===== src/rtl/core_launcher_pkg.sv =====
// Shared types and defaults for the core launcher.
package core_launcher_pkg;

  typedef enum logic [1:0] {
    IDLE   = 2'd0,
    LAUNCH = 2'd1,
    RUN    = 2'd2
  } launch_st_e;

  localparam int NCH_DEF = 4;
  localparam int T_DEF   = 10;
  localparam int CW_DEF  = 16;

endpackage


===== src/rtl/core_launcher_if.sv =====
// Requester/core-facing signal bundle of the core launcher.
interface core_launcher_if #(
  parameter int NCH = 4,
  parameter int T   = 10,
  parameter int CW  = 16
);
  localparam int AW = $clog2(NCH);

  logic [NCH-1:0]   req;
  logic [NCH*T-1:0] entry;
  logic [CW-1:0]    timeout_limit;
  logic             core_done;
  logic             core_start;
  logic             core_abort;
  logic [T-1:0]     core_entry;
  logic [NCH-1:0]   ack;
  logic [NCH-1:0]   err;
  logic             busy;
  logic [AW-1:0]    active_ch;
  logic [CW-1:0]    last_cycles;

  // Requesters and core drive the inputs of the launcher.
  modport master (
    output req, entry, timeout_limit, core_done,
    input  core_start, core_abort, core_entry, ack, err, busy, active_ch, last_cycles
  );

  modport slave (
    input  req, entry, timeout_limit, core_done,
    output core_start, core_abort, core_entry, ack, err, busy, active_ch, last_cycles
  );
endinterface


===== src/rtl/core_launcher_rr_arbiter.sv =====
// Combinational round-robin pick: first eligible channel after the pointer.
module core_launcher_rr_arbiter #(
  parameter int NCH = 4,
  parameter int AW  = 2
) (
  input  logic [NCH-1:0] i_elig,
  input  logic [AW-1:0]  i_ptr,
  output logic           o_vld,
  output logic [AW-1:0]  o_idx
);
  localparam int SW = AW + 1;

  logic [SW-1:0] w_sum;

  // Walk offsets from farthest to nearest so the nearest eligible channel wins.
  always_comb begin
    o_vld = 1'b0;
    o_idx = '0;
    w_sum = '0;
    for (int k = NCH; k >= 1; k--) begin
      w_sum = {1'b0, i_ptr} + SW'(k);
      if (w_sum >= SW'(NCH)) w_sum = w_sum - SW'(NCH);
      if (i_elig[w_sum[AW-1:0]]) begin
        o_vld = 1'b1;
        o_idx = w_sum[AW-1:0];
      end
    end
  end
endmodule


===== src/rtl/core_launcher.sv =====
// Multi-channel launcher: arbitrates requesters onto the core's start/done pins,
// runs a watchdog and reports per-run error flag and cycle count.
//
//   state  | meaning
//   IDLE   | waiting for an eligible channel (req high, ack low)
//   LAUNCH | one cycle, core_start pulsed with the granted entry address
//   RUN    | core running; watch for withdrawal, done or watchdog expiry
module core_launcher
  import core_launcher_pkg::*;
#(
  parameter int NCH = NCH_DEF,
  parameter int T   = T_DEF,
  parameter int CW  = CW_DEF
) (
  input logic            Clk,
  input logic            Reset,
  core_launcher_if.slave bus
);
  localparam int AW = $clog2(NCH);

  launch_st_e     r_state, w_state_nxt;
  logic [AW-1:0]  r_active_ch, r_rr_ptr;
  logic [CW-1:0]  r_cnt, r_last_cycles, w_cnt_inc;
  logic [NCH-1:0] r_ack, r_err, w_ack_nxt, w_err_nxt, w_elig;
  logic           r_core_start, r_core_abort, w_start_nxt, w_abort_nxt;
  logic [T-1:0]   r_core_entry, w_entry_sel;
  logic           w_grant_vld, w_req_act, w_withdraw, w_done, w_tmo;
  logic [AW-1:0]  w_grant_idx;

  assign w_elig      = bus.req & ~r_ack;
  assign w_entry_sel = bus.entry[int'(w_grant_idx)*T +: T];
  // Saturating increment; also used for the watchdog compare so all-ones never wraps.
  assign w_cnt_inc   = (r_cnt == {CW{1'b1}}) ? r_cnt : r_cnt + CW'(1);
  assign w_req_act   = bus.req[r_active_ch];
  assign w_withdraw  = (r_state == RUN) && !w_req_act;
  assign w_done      = (r_state == RUN) && w_req_act && bus.core_done;
  // Done on the same edge masks the timeout.
  assign w_tmo       = (r_state == RUN) && w_req_act && !bus.core_done &&
                       (bus.timeout_limit != '0) && (w_cnt_inc == bus.timeout_limit);

  core_launcher_rr_arbiter #(.NCH(NCH), .AW(AW)) u_arb (
    .i_elig (w_elig),
    .i_ptr  (r_rr_ptr),
    .o_vld  (w_grant_vld),
    .o_idx  (w_grant_idx)
  );

  // State register.
  always_ff @(posedge Clk or negedge Reset) begin
    if (!Reset) r_state <= IDLE;
    else        r_state <= w_state_nxt;
  end

  // Next-state logic.
  always_comb begin
    w_state_nxt = r_state;
    unique case (r_state)
      IDLE:    if (w_grant_vld) w_state_nxt = LAUNCH;
      LAUNCH:  w_state_nxt = RUN;
      RUN:     if (w_withdraw || w_done || w_tmo) w_state_nxt = IDLE;
      default: w_state_nxt = IDLE;
    endcase
  end

  // Next values of the registered pulses and per-channel ack/err flags.
  always_comb begin
    w_start_nxt = (r_state == IDLE) && w_grant_vld;
    w_abort_nxt = w_withdraw || w_tmo;
    w_ack_nxt   = r_ack & bus.req;
    w_err_nxt   = r_err & bus.req;
    if (w_done || w_tmo) begin
      w_ack_nxt[r_active_ch] = 1'b1;
      w_err_nxt[r_active_ch] = w_tmo;
    end
  end

  // Grant bookkeeping, run counter and output registers.
  always_ff @(posedge Clk or negedge Reset) begin
    if (!Reset) begin
      r_active_ch   <= '0;
      r_rr_ptr      <= AW'(NCH - 1);
      r_cnt         <= '0;
      r_last_cycles <= '0;
      r_ack         <= '0;
      r_err         <= '0;
      r_core_start  <= 1'b0;
      r_core_abort  <= 1'b0;
      r_core_entry  <= '0;
    end else begin
      if (w_start_nxt) begin
        r_active_ch  <= w_grant_idx;
        r_rr_ptr     <= w_grant_idx;
        r_core_entry <= w_entry_sel;
      end
      if (r_state == LAUNCH)
        r_cnt <= '0;
      else if ((r_state == RUN) && !(w_withdraw || w_done || w_tmo))
        r_cnt <= w_cnt_inc;
      if (w_done || w_tmo) r_last_cycles <= w_cnt_inc;
      r_ack        <= w_ack_nxt;
      r_err        <= w_err_nxt;
      r_core_start <= w_start_nxt;
      r_core_abort <= w_abort_nxt;
    end
  end

  assign bus.core_start  = r_core_start;
  assign bus.core_abort  = r_core_abort;
  assign bus.core_entry  = r_core_entry;
  assign bus.ack         = r_ack;
  assign bus.err         = r_err;
  assign bus.busy        = (r_state != IDLE);
  assign bus.active_ch   = r_active_ch;
  assign bus.last_cycles = r_last_cycles;
endmodule


===== src/flat_wrapper.sv =====
// flat-port wrapper written by rule: the top's interface ports become plain ports
module core_launcher_flat import core_launcher_pkg::*;
#(
  parameter int NCH = NCH_DEF,
  parameter int T   = T_DEF,
  parameter int CW  = CW_DEF
)
  (Clk, Reset, bus_req, bus_entry, bus_timeout_limit, bus_core_done, bus_core_start, bus_core_abort, bus_core_entry, bus_ack, bus_err, bus_busy, bus_active_ch, bus_last_cycles);
  core_launcher_if #(.NCH(NCH), .T(T), .CW(CW)) bus_i ();
  input logic Clk;
  input logic Reset;
  input wire logic [$bits(bus_i.req)-1:0] bus_req;
  input wire logic [$bits(bus_i.entry)-1:0] bus_entry;
  input wire logic [$bits(bus_i.timeout_limit)-1:0] bus_timeout_limit;
  input wire logic [$bits(bus_i.core_done)-1:0] bus_core_done;
  output wire logic [$bits(bus_i.core_start)-1:0] bus_core_start;
  output wire logic [$bits(bus_i.core_abort)-1:0] bus_core_abort;
  output wire logic [$bits(bus_i.core_entry)-1:0] bus_core_entry;
  output wire logic [$bits(bus_i.ack)-1:0] bus_ack;
  output wire logic [$bits(bus_i.err)-1:0] bus_err;
  output wire logic [$bits(bus_i.busy)-1:0] bus_busy;
  output wire logic [$bits(bus_i.active_ch)-1:0] bus_active_ch;
  output wire logic [$bits(bus_i.last_cycles)-1:0] bus_last_cycles;
  assign bus_i.req = bus_req;
  assign bus_i.entry = bus_entry;
  assign bus_i.timeout_limit = bus_timeout_limit;
  assign bus_i.core_done = bus_core_done;
  assign bus_core_start = bus_i.core_start;
  assign bus_core_abort = bus_i.core_abort;
  assign bus_core_entry = bus_i.core_entry;
  assign bus_ack = bus_i.ack;
  assign bus_err = bus_i.err;
  assign bus_busy = bus_i.busy;
  assign bus_active_ch = bus_i.active_ch;
  assign bus_last_cycles = bus_i.last_cycles;
  core_launcher #(.NCH(NCH), .T(T), .CW(CW)) u_core (.Clk(Clk), .Reset(Reset), .bus(bus_i));
endmodule

===== config.mk =====
export PLATFORM = asap7
export DESIGN_NAME = core_launcher_flat
export DESIGN_NICKNAME = d
export VERILOG_FILES = /design/src/rtl/core_launcher_pkg.sv /design/src/rtl/core_launcher_if.sv /design/src/rtl/core_launcher_rr_arbiter.sv /design/src/rtl/core_launcher.sv /design/src/flat_wrapper.sv
export SDC_FILE = /design/constraint.sdc
export NUM_CORES = 1
export LEC_CHECK = 0
export BUFFER_PORTS_ARGS = -buffer_cell BUFx2_ASAP7_75t_R
export CORE_ASPECT_RATIO = 0.8
export CORE_UTILIZATION = 51
export CORNER = BC
export CTS_CLUSTER_SIZE = 25
export DETAILED_ROUTE_END_ITERATION = 12
export GPL_TIMING_DRIVEN = 0
export MAX_ROUTING_LAYER = M5
export PLACE_DENSITY_LB_ADDON = 0.3
export SYNTH_ARGS = -nofsm -noshare
export SYNTH_HDL_FRONTEND = slang
export SYNTH_HIERARCHICAL = 1
export SYNTH_MINIMUM_KEEP_SIZE = 0
export SYNTH_SLANG_ARGS = --single-unit

===== constraint.sdc =====
# times in ps, capacitances in fF
create_clock -name Clk -period 310 [get_ports Clk]
set_input_delay 31 -clock Clk [delete_from_list [all_inputs] [get_ports Clk]]
set_output_delay 31 -clock Clk [all_outputs]
set_load 0.5 [all_outputs]

# --- Word level (Yosys, flattened, before mapping) ---
# Index checks and enable logic that the tools add are counted.
classes:
  add_sub_neg: 9
  multipliers: 1
  magnitude_cmp: 10
  n_eq_ne: 6
  n_shift: 1
  muxes: 33
  bitwise_logic: 5
  n_reduce_logical: 21
op_table:
  columns: ["op", "count"]
  rows:
  - ["two-way mux 16 bit", 3]
  - ["variable part select 40 x 32 -> 10 bit", 1]
  - ["two-way mux 2 bit", 10]
  - ["adder 16 x 1 -> 16 bit, second input constant", 1]
  - ["equality test 16 bit", 1]
  - ["equality test 16 bit, second input constant", 1]
  - ["nonzero test 16 bit", 1]
  - ["less-than comparator 2 x 3 -> 1 bit, second input constant", 5]
  - ["AND 4 bit", 3]
  - ["greater-or-equal comparator 3 bit, second input constant", 4]
  - ["binary-select mux 1 bit (select 2 bit)", 5]
  - ["two-way mux 1 bit", 10]
  - ["logical AND 1 bit", 9]
  - ["two-way mux 4 bit", 2]
  - ["subtractor 2 x 1 -> 2 bit, second input constant", 4]
  - ["adder 2 x 2 -> 3 bit, second input constant", 2]
  - ["case mux 2 bit (3 select lines)", 1]
  - ["multiplier 2 x 3 -> 5 bit, second input constant", 1]
  - ["bitwise mux 4 bit", 1]
  - ["logical OR 1 bit", 4]
  - ["NOT 4 bit", 1]
  - ["bitwise OR 4 bit", 1]
  - ["nonzero test 2 bit", 2]
  - ["adder 2 x 1 -> 3 bit, second input constant", 1]
  - ["other kinds (10)", 12]
word_totals:
  regBits: 58
  out_inout_bits: 39
  elab_cells: 96

# --- Longest topological paths before layout ---
# Gate-level depths: netlist of the first run.
depth:
  word_depth: 11
  ltp_mapped: 13

# --- By module ---
# Netlist of the first run, hierarchy kept.
by_module_without_submodules:
  columns: ["mod", "instances", "cells_each", "area_each_um2", "seq_area_each_um2"]
  rows:
  - ["core_launcher", 1, 492, 62.811, 21.987]
  - ["core_launcher_rr_arbiter", 1, 16, 1.298, 0.000]

# --- Least setup slack after synthesis of the first run ---
# OpenSTA, ideal clock, no wires.
synth_timing:
  path_type: "reg-to-reg"
  from: "register u_core.r_cnt[8]"
  to: "register u_core.r_cnt[11]"
  setup_time_ps: 14.6
  arrival_time_ps: 316.2
  setup_slack_ps: -20.8
  stages_incl_launch_ff: 12
  n_path_buf: 3
  synth_period_minus_slack_ps: 330.8
  path_cell_list: "DFFASRHQNx1 > OR4x1 > BUFx6f > OR4x2 > AO21x1 > XNOR2x1 > OR5x1 > OR5x1 > BUFx6f > NAND2x2 > BUFx12f > AO21x2"
synth_via:
  elab_chain_len: 8
  elab_cells_between_ends: 11
  classes_between: "1 x add/sub; 2 x eq/ne; 3 x mux; 5 x reduce/logical"
synth_rtl:
  columns: ["element", "line", "rtl"]
  rows:
  - ["start, declared", "core_launcher.sv:23", "logic [CW-1:0] r_cnt, r_last_cycles, w_cnt_inc;"]
  - ["start signal, assigned", "core_launcher.sv:98", "r_cnt <= w_cnt_inc;"]
  - ["adder 16 x 1 -> 16 bit / equality test 16 bit (equally long branches)", "core_launcher.sv:33", "assign w_cnt_inc = (r_cnt == {CW{1'b1}}) ? r_cnt : r_cnt + CW'(1);"]
  - ["two-way mux 16 bit *", "core_launcher.sv:33", null]
  - ["equality test 16 bit", "core_launcher.sv:39", "(bus.timeout_limit != '0) && (w_cnt_inc == bus.timeout_limit);"]
  - ["logical AND 1 bit", "core_launcher.sv:39", null]
  - ["logical OR 1 bit", "core_launcher.sv:97", "else if ((r_state == RUN) && !(w_withdraw || w_done || w_tmo))"]
  - ["zero test 1 bit", "core_launcher.sv:97", null]
  - ["logical AND 1 bit", "core_launcher.sv:97", null]
  - ["nonzero test 2 bit (no source line)", null, null]
# Mark *: on every way between the ends. The rest lies on a longest branch, timed or not. The select of a mux whose other input is x is not followed.
# A chain may end at the register's enable or synchronous reset.

# --- Worst setup path in the final report of the first run ---
layout_timing:
  from: "register u_core.r_cnt[3]"
  to: "register u_core.r_cnt[9]"
# Same word-level chain as after synthesis.

==> impl_metrics.yaml, run 1 <==
yosys:
  postSynth.asyncResetShare: 1.000
  synth_flop_cell: "DFFASRHQNx1_ASAP7_75t_R"
  yosys-top-cells-area: "DFFASRHQNx1_ASAP7_75t_R (34%), INVx1_ASAP7_75t_R (6.4%), OA211x2_ASAP7_75t_R (4.9%)"
  syn_area_sq_um: 64.11
  yosysSeqAreaShare: 0.3430
  synth_seq_cells: 58
  synthCells: 508
  synth_top_area_share: 0.3430
  post_synthesis_area_per_instance_sq_um: 0.1262
  synth.distinct_cells: 43
  synth_warnings: 34
  post-synth-top-area-cell: "DFFASRHQNx1_ASAP7_75t_R"
worst_setup_path:
  worst-path-max-fanout: 7
  critical_path_arrival_ps: 361
  critical_path.startpoint_type: "register"
  cpMaxStageDelayCell: "DFFASRHQNx1_ASAP7_75t_R"
  critPathCaptureType: "register"
  crit_path_cell_trace: "OR4x2 > OR4x2 > AND3x1 > OR4x1 > OR5x1 > OR5x1 > BUFx6f > NAND2x2 > BUFx6f > AO32x1"
  reg2reg_setup_slack_ps: -19
  criticalPathCategory: "register to register"
  timing.critical_path.required_ps: 342
  stage_delay_of_the_slowest_cell_on_the_critical_path_ps: 50
clock_tree:
  cts.path.max_buffers: 2
  clock_tree.root_cell: "BUFx4_ASAP7_75t_R"
  clkTransAtPathRegs_ps: 15
  ctsHtreeMaxLevel: 3
  clkLatencyLatePin_ps: 46
  numCtsBuffers: 9
  cts_tree: "done"
  clock_sink_count: 58
detailed_routing:
  vias: 5732
  drt-pass1-iter-count: 2
  drt.antenna.violating_nets: 0
  vias_per_cell: 7.237
  drt-initial-drc-count: 140
  detail_route.wirelength_um: 1595
  route.detailed.drc: 0
  drt-wirelength-per-cell_um: 2.014
pwr:
  cellInternalPower_uw: 857.6
  power.total_uw: 1416
  power.static_leakage_uw: 0.05161
  power.net_switching_uw: 558.0
  p_seq_frac: 0.268
  power_per_cell_area_nw_per_um2: 17150
  maximum_resistive_drop_on_vdd_v: 0.004901
  comb_power_share: 0.558
  sw_frac_of_total: 0.3942
  clock_power_share: 0.174
sta:
  timing.final.setup_violations: 40
  relative_slew_slack: 0.3258
  final.hold.worst_slack_ps: 3.531
  fin_crit_sh: 1.061
  final_hold_viol_count: 0
  slack_of_the_critical_path_ps: -18.92
  max_slew.worst_pin.slew_ps: 215.7
  number_of_max_slew_violations_in_the_final_report: 0
  timing.fmax_mhz: 3040
  rsz0062_at_grt: "yes"
  final.min_clock_period_ps: 328.9
  worst_clock_skew_ps: 2.922
worst_hold_path:
  worst_hold_path_type: "input port to register"
global_route:
  m3_track_demand_over_resource_in_global_routing: 0.2111
  gr-total-overflow: 0
  gr-usage-all-layers: 0.1427
  grt_pass1_vias: 5285
  globalRoutem2Util: 0.2638
  grt_first_pass_wirelength_um: 2521
  largest_net_degree_at_the_start_of_global_routing: 59
  gr-usage-m4: 0.02971
  top_usage_layer: "M2"
place:
  hpwlAfterDp_um: 1194
  numPortBuffers: 101
  routabilityCongestion: 0.6735
  detailedPlace.worstSlack_ps: -33.64
die:
  die-width_um: 14.54
  boundaryPins: 102
  floorplan.rows: 36
  design.core.area_sq_um: 121.2
  die_height_um: 12.03
  design.die.area_sq_um: 174.8
  floorplan.initialDensity: 0.5287
cells_and_area:
  final_net_count: 778
  n_diodes: 0
  layout-drive-gt1-share: 0.4236
  relative_area_change_from_synthesis_to_final_layout_pct: 28.79
outcome:
  failed_checks: "negative setup slack"
  status: "finished with violations"
run:
  drv_cap: 0
critical path: cells and delay by family, from the launching register on:
family | cells | cell delay, ps
AND/OR/NAND/NOR | 7 | 207
AO/OA/AOI/OAI | 1 | 18
flip-flops | 1 | 50
buffers and inverters | 2 | 35
path summary, 6_finish.rpt:
check / from / end / depth (start not counted)
worst min-delay path: bus_req[1] / u_core/bus.ack[1] / 2
worst max-delay path: u_core/r_cnt[3] / u_core/r_cnt[9] / 10
worst max register to register: u_core/r_cnt[3] / u_core/r_cnt[9] / 10
min in group asynchronous: Reset / u_core/bus.core_entry[9] / 1
worst min register to register: u_core/r_rr_ptr[1] / u_core/r_rr_ptr[1] / 1
max in group asynchronous: Reset / u_core/r_rr_ptr[0] / 1
Yosys cell counts, drive strengths merged, types with 6 or more instances:
| library cell | count |
|---|---|
| AND2 | 28 |
| AND3 | 29 |
| AO21 | 31 |
| AO221 | 8 |
| AO32 | 7 |
| AOI21 | 13 |
| BUF | 28 |
| DFFASRHQN | 58 |
| INV | 94 |
| NAND2 | 36 |
| NOR2 | 11 |
| OA21 | 20 |
| OA211 | 27 |
| OAI21 | 24 |
| OR2 | 9 |
| OR3 | 18 |
| OR4 | 13 |
| OR5 | 7 |
| XNOR2 | 11 |
| XOR2 | 6 |
registers in the layout (all words and copies together) (netlist names):
name,cells
u_core/bus.ack,4
u_core/bus.active_ch,2
u_core/bus.core_abort,1
u_core/bus.core_entry,10
u_core/bus.core_start,1
u_core/bus.err,4
u_core/bus.last_cycles,16
u_core/r_cnt,16
u_core/r_rr_ptr,2
u_core/r_state,2
cells by family after synthesis:
logic type | share of synthesized area
xor+xnor | 0.04276
flops | 0.3430
simple gates | 0.2479
other cells | 0.0006823
compound gates | 0.2556
buf+inv | 0.1101
layout by cell type (no fill, tap or decap), types with 3 or more instances in the layout:
cell                       n
BUFx2_ASAP7_75t_R        117
INVx1_ASAP7_75t_R         94
DFFASRHQNx1_ASAP7_75t_R   58
TIEHIx1_ASAP7_75t_R       58
NAND2x1_ASAP7_75t_R       35
BUFx3_ASAP7_75t_R         30
AND3x1_ASAP7_75t_R        29
AND2x2_ASAP7_75t_R        27
OA211x2_ASAP7_75t_R       27
AO21x1_ASAP7_75t_R        26
OAI21x1_ASAP7_75t_R       24
OA21x2_ASAP7_75t_R        20
BUFx6f_ASAP7_75t_R        17
OR3x1_ASAP7_75t_R         17
AOI21x1_ASAP7_75t_R       13
OR4x1_ASAP7_75t_R         10
NOR2x1_ASAP7_75t_R        10
XNOR2x2_ASAP7_75t_R       10
BUFx4_ASAP7_75t_R          9
OR2x2_ASAP7_75t_R          9
AO221x1_ASAP7_75t_R        8
OR5x1_ASAP7_75t_R          7
AO32x1_ASAP7_75t_R         7
XOR2x2_ASAP7_75t_R         6
AO21x2_ASAP7_75t_R         5
NOR3x1_ASAP7_75t_R         4
BUFx8_ASAP7_75t_R          3
OR4x2_ASAP7_75t_R          3
AND4x1_ASAP7_75t_R         3
NAND3x1_ASAP7_75t_R        3
BUFx12f_ASAP7_75t_R        3
metal layers:
layer | vias to the layer above | wire, um
M1 | 2093 | -
M2 | 3070 | 570
M3 | 482 | 750
M4 | 87 | 209
M5 | 0 | 65
M6 | 0 | 0
M7 | - | 0
power by group through the flow:
stage          combinational [uW]  sequential, uW  clock [uW]
6_report                      790             379         246
5_1_grt                       826             383         256
4_1_cts                       777             380         247
3_5_place_dp                  744             390           0
3_3_place_gp                  735             388           0
2_1_floorplan                 583             384           0
repair_timing:
action	CTS	global route
cloned	1	1
resized for setup	11	8
setup buffers	30	6
endpoints found under the setup margin	40	41
endpoints found under the hold margin	0	3
hold buffers	0	3
pin swaps	14	16
per-stage QoR:
| stage | cells | util | setup TNS [ps] | instance area [sq um] |
|---|---|---|---|---|
| 3_5_place_dp | 738 | 0.6289 | -861.3 | 76.25 |
| 2_1_floorplan | 565 | - | -89.78 | 66.79 |
| 3_3_place_gp | 738 | 0.6289 | -803.9 | 76.25 |
| 4_1_cts | 785 | 0.6740 | -408.2 | 81.72 |
| 5_1_grt | 792 | 0.6810 | -717.6 | 82.57 |
| 6_report | 792 | 0.6810 | -489.5 | 82.57 |
final cells by class:
| cell class | count | area (sq um) |
|---|---|---|
| Tie cell | 58 | 2.537 |
| Fill cell | 635 | 38.68 |
| Sequential cell | 58 | 21.99 |
| Clock buffer | 13 | 1.677 |
| Buffer | 25 | 2.872 |
| Tap cell | 72 | 2.100 |
| Clock inverter | 3 | 0.2333 |
| Multi-Input combinational cell | 327 | 35.50 |
| Inverter | 94 | 4.112 |
| Timing Repair Buffer | 142 | 11.55 |
No activity file was read; power rests on OpenSTA's default activity.
==> run 2, diff against run 1 <==
Settings changed: GPL_TIMING_DRIVEN 0 to unset.
==> run 2 against run 1 <==
  * The run still ends with negative setup slack unresolved
  * Flip-flop and latch count unchanged
  * Sequential share of layout area fell by 0.24 points
  * Register-to-register slack better by 12 ps
  * Largest cell class unchanged
  * Clock power is 5% higher
  * Maximum frequency increased by 3.8%
  * Combinational power fell by 0.5%
  * Via count fell by 4.4%
  * First-iteration DRC count shrank 22%
==> impl_metrics.yaml, run 2 (same netlist as run 1, synthesis figures left out) <==
outcome:
  status: "finished with violations"
  failed_checks: "negative setup slack"
place:
  place_area_sq_um: 79.46
  numPortBuffers: 101
  routabilityCongestion: 0.7095
  detailedPlace.worstSlack_ps: -11.19
  hpwlAfterDp_um: 1233
pwr:
  maximum_resistive_drop_on_vdd_v: 0.004961
  power_per_cell_area_nw_per_um2: 17080
  power.total_uw: 1423
  power.static_leakage_uw: 0.05190
detailed_routing:
  route.m4.wl_um: 193
  vias_per_cell: 6.770
  drt-initial-drc-count: 109
  detail_route.wirelength_um: 1530
  drt.antenna.violating_nets: 0
  dr_wl_m3_um: 736
  vias: 5477
  route.detailed.drc: 0
  drt-m2-wl_um: 536
  drt-pass1-iter-count: 4
  drt-wirelength-per-cell_um: 1.891
sta:
  final.hold.worst_slack_ps: 2.621
  timing.fmax_mhz: 3157
  rsz0062_at_grt: "yes"
  slack_of_the_critical_path_ps: -6.767
  fin_crit_sh: 1.022
  max_slew.worst_pin.slew_ps: 140.5
  final.min_clock_period_ps: 316.8
  final_hold_viol_count: 0
  fin_tns_setup_ps: -62.17
  worst_clock_skew_ps: 2.806
  relative_slew_slack: 0.5609
  number_of_max_slew_violations_in_the_final_report: 0
  timing.final.setup_violations: 24
worst_setup_path:
  reg2reg_depth: 10
  criticalPathCategory: "register to register"
  worst-path-max-fanout: 20
  crit_path_cell_trace: "OR4x2 > OR4x2 > BUFx3 > AO21x2 > AND3x1 > OR4x1 > OR5x1 > BUFx6f > AO221x1 > OAI21x1"
  crit_cells: 10
  stage_delay_of_the_slowest_cell_on_the_critical_path_ps: 44
  critical_path_arrival_ps: 348
  critPathCaptureType: "register"
  cpMaxStageDelayCell: "DFFASRHQNx1_ASAP7_75t_R"
  critical_path.startpoint_type: "register"
  crit_buf_inv: 2
  path_delay_family: "simple AND/OR/NAND/NOR gates"
  reg2reg_setup_slack_ps: -7
  timing.critical_path.required_ps: 341
  regToRegStartpoint: "u_core/r_cnt[0]"
  critical_path.reg2reg.endpoint: "u_core/r_cnt[2]"
  crit_path_frequent_cell: "OR4x2_ASAP7_75t_R"
cells_and_area:
  layout-drive-gt1-share: 0.4301
  storage_cell_area_sq_um: 21.99
  layout.cells.most_common: "BUFx2_ASAP7_75t_R"
  layout_common_cells: "BUFx2_ASAP7_75t_R (104), INVx1_ASAP7_75t_R (94), BUFx3_ASAP7_75t_R (70), DFFASRHQNx1_ASAP7_75t_R (58), TIEHIx1_ASAP7_75t_R (58)"
  fillers: 608
  relative_area_change_from_synthesis_to_final_layout_pct: 29.98
  n_diodes: 0
  final_net_count: 796
  multi_input_comb_area_sq_um: 35.30
  total_non_filler_cell_area_in_the_finished_layout_sq_um: 83.32
die:
  design.die.area_sq_um: 174.8
  die-width_um: 14.54
  die_height_um: 12.03
  floorplan.rows: 36
  boundaryPins: 102
  floorplan.initialDensity: 0.5287
  design.core.area_sq_um: 121.2
clock_tree:
  ctsHtreeMaxLevel: 3
  clock_sink_count: 58
  clkLatencyLatePin_ps: 46
  cts_tree: "done"
  numCtsBuffers: 9
  clock_tree.root_cell: "BUFx4_ASAP7_75t_R"
  clkTransAtPathRegs_ps: 16
  cts.path.max_buffers: 2
worst_hold_path:
  timing.hold.worst.start: "bus_req[1]"
  min_delay_worst_endpoint: "u_core/bus.ack[1]"
  worst_hold_path_type: "input port to register"
  holdPathStages: 2
global_route:
  gr-total-overflow: 0
  grt_first_pass_wirelength_um: 2441
  gr-usage-all-layers: 0.1386
  largest_net_degree_at_the_start_of_global_routing: 42
  grt_pass1_vias: 5201
run:
  drv_cap: 0
run 2: cell count changes in the layout (fill, tap and decap cells not counted), moves of 2 or more:
cell / before / now
BUFx6f_ASAP7_75t_R: 17 / 11
BUFx12_ASAP7_75t_R: 1 / 3
INVx3_ASAP7_75t_R: 2 / 0
BUFx8_ASAP7_75t_R: 3 / 1
BUFx12f_ASAP7_75t_R: 3 / 0
BUFx2_ASAP7_75t_R: 117 / 104
BUFx3_ASAP7_75t_R: 30 / 70
run 2: metrics by stage:
stage | cells | util
2_1_floorplan | 565 | -
3_3_place_gp | 778 | 0.6554
3_5_place_dp | 778 | 0.6554
4_1_cts | 800 | 0.6771
5_1_grt | 809 | 0.6872
6_report | 809 | 0.6872
run 2: worst max path at each step:
stage | end | slack (ps) | startpoint
finish | u_core/r_cnt[2] | -7 | u_core/r_cnt[0]
global route | u_core/r_cnt[1] | -13 | u_core/r_cnt[10]
CTS | u_core/r_cnt[3] | -4 | u_core/r_cnt[0]
detailed placement | u_core/r_cnt[1] | -11 | u_core/r_cnt[10]
global placement | u_core/r_cnt[2] | -7 | u_core/r_cnt[0]
floorplan | u_core/r_cnt[11] | -11 | u_core/r_cnt[8]
run 2: where the power goes:
group          internal (uW)  leakage [uW]  total, uW  switching, uW
clock                    153       0.00167        258            105
combinational            388        0.0439        786            398
sequential               337       0.00632        380           42.4
total                    878        0.0519       1420            545
run 2: routing by layer:
| layer | part of all wire | global-route usage | vias to the layer above |
|---|---|---|---|
| M7 | 0 | - | - |
| M6 | 0 | - | 0 |
| M5 | 0.041 | 0.03135 | 0 |
| M4 | 0.13 | 0.03629 | 78 |
| M3 | 0.48 | 0.2101 | 393 |
| M2 | 0.35 | 0.2427 | 2877 |
| M1 | - | - | 2129 |
run 2: timing repair:
action,4_1_cts,5_1_grt
pin swaps,6,20
gates resized for setup,3,9
setup buffers,5,8
setup endpoints to repair,35,37
hold endpoints to repair,2,1
hold buffers,2,1
run 2: cell type report:
type                            count  area share
Clock buffer                       13     0.02152
Clock inverter                      2    0.002275
Inverter                           94     0.04934
Multi-Input combinational cell    327      0.4236
Sequential cell                    58      0.2639
Tap cell                           72     0.02520
Tie cell                           58     0.03045
Timing Repair Buffer              185      0.1837
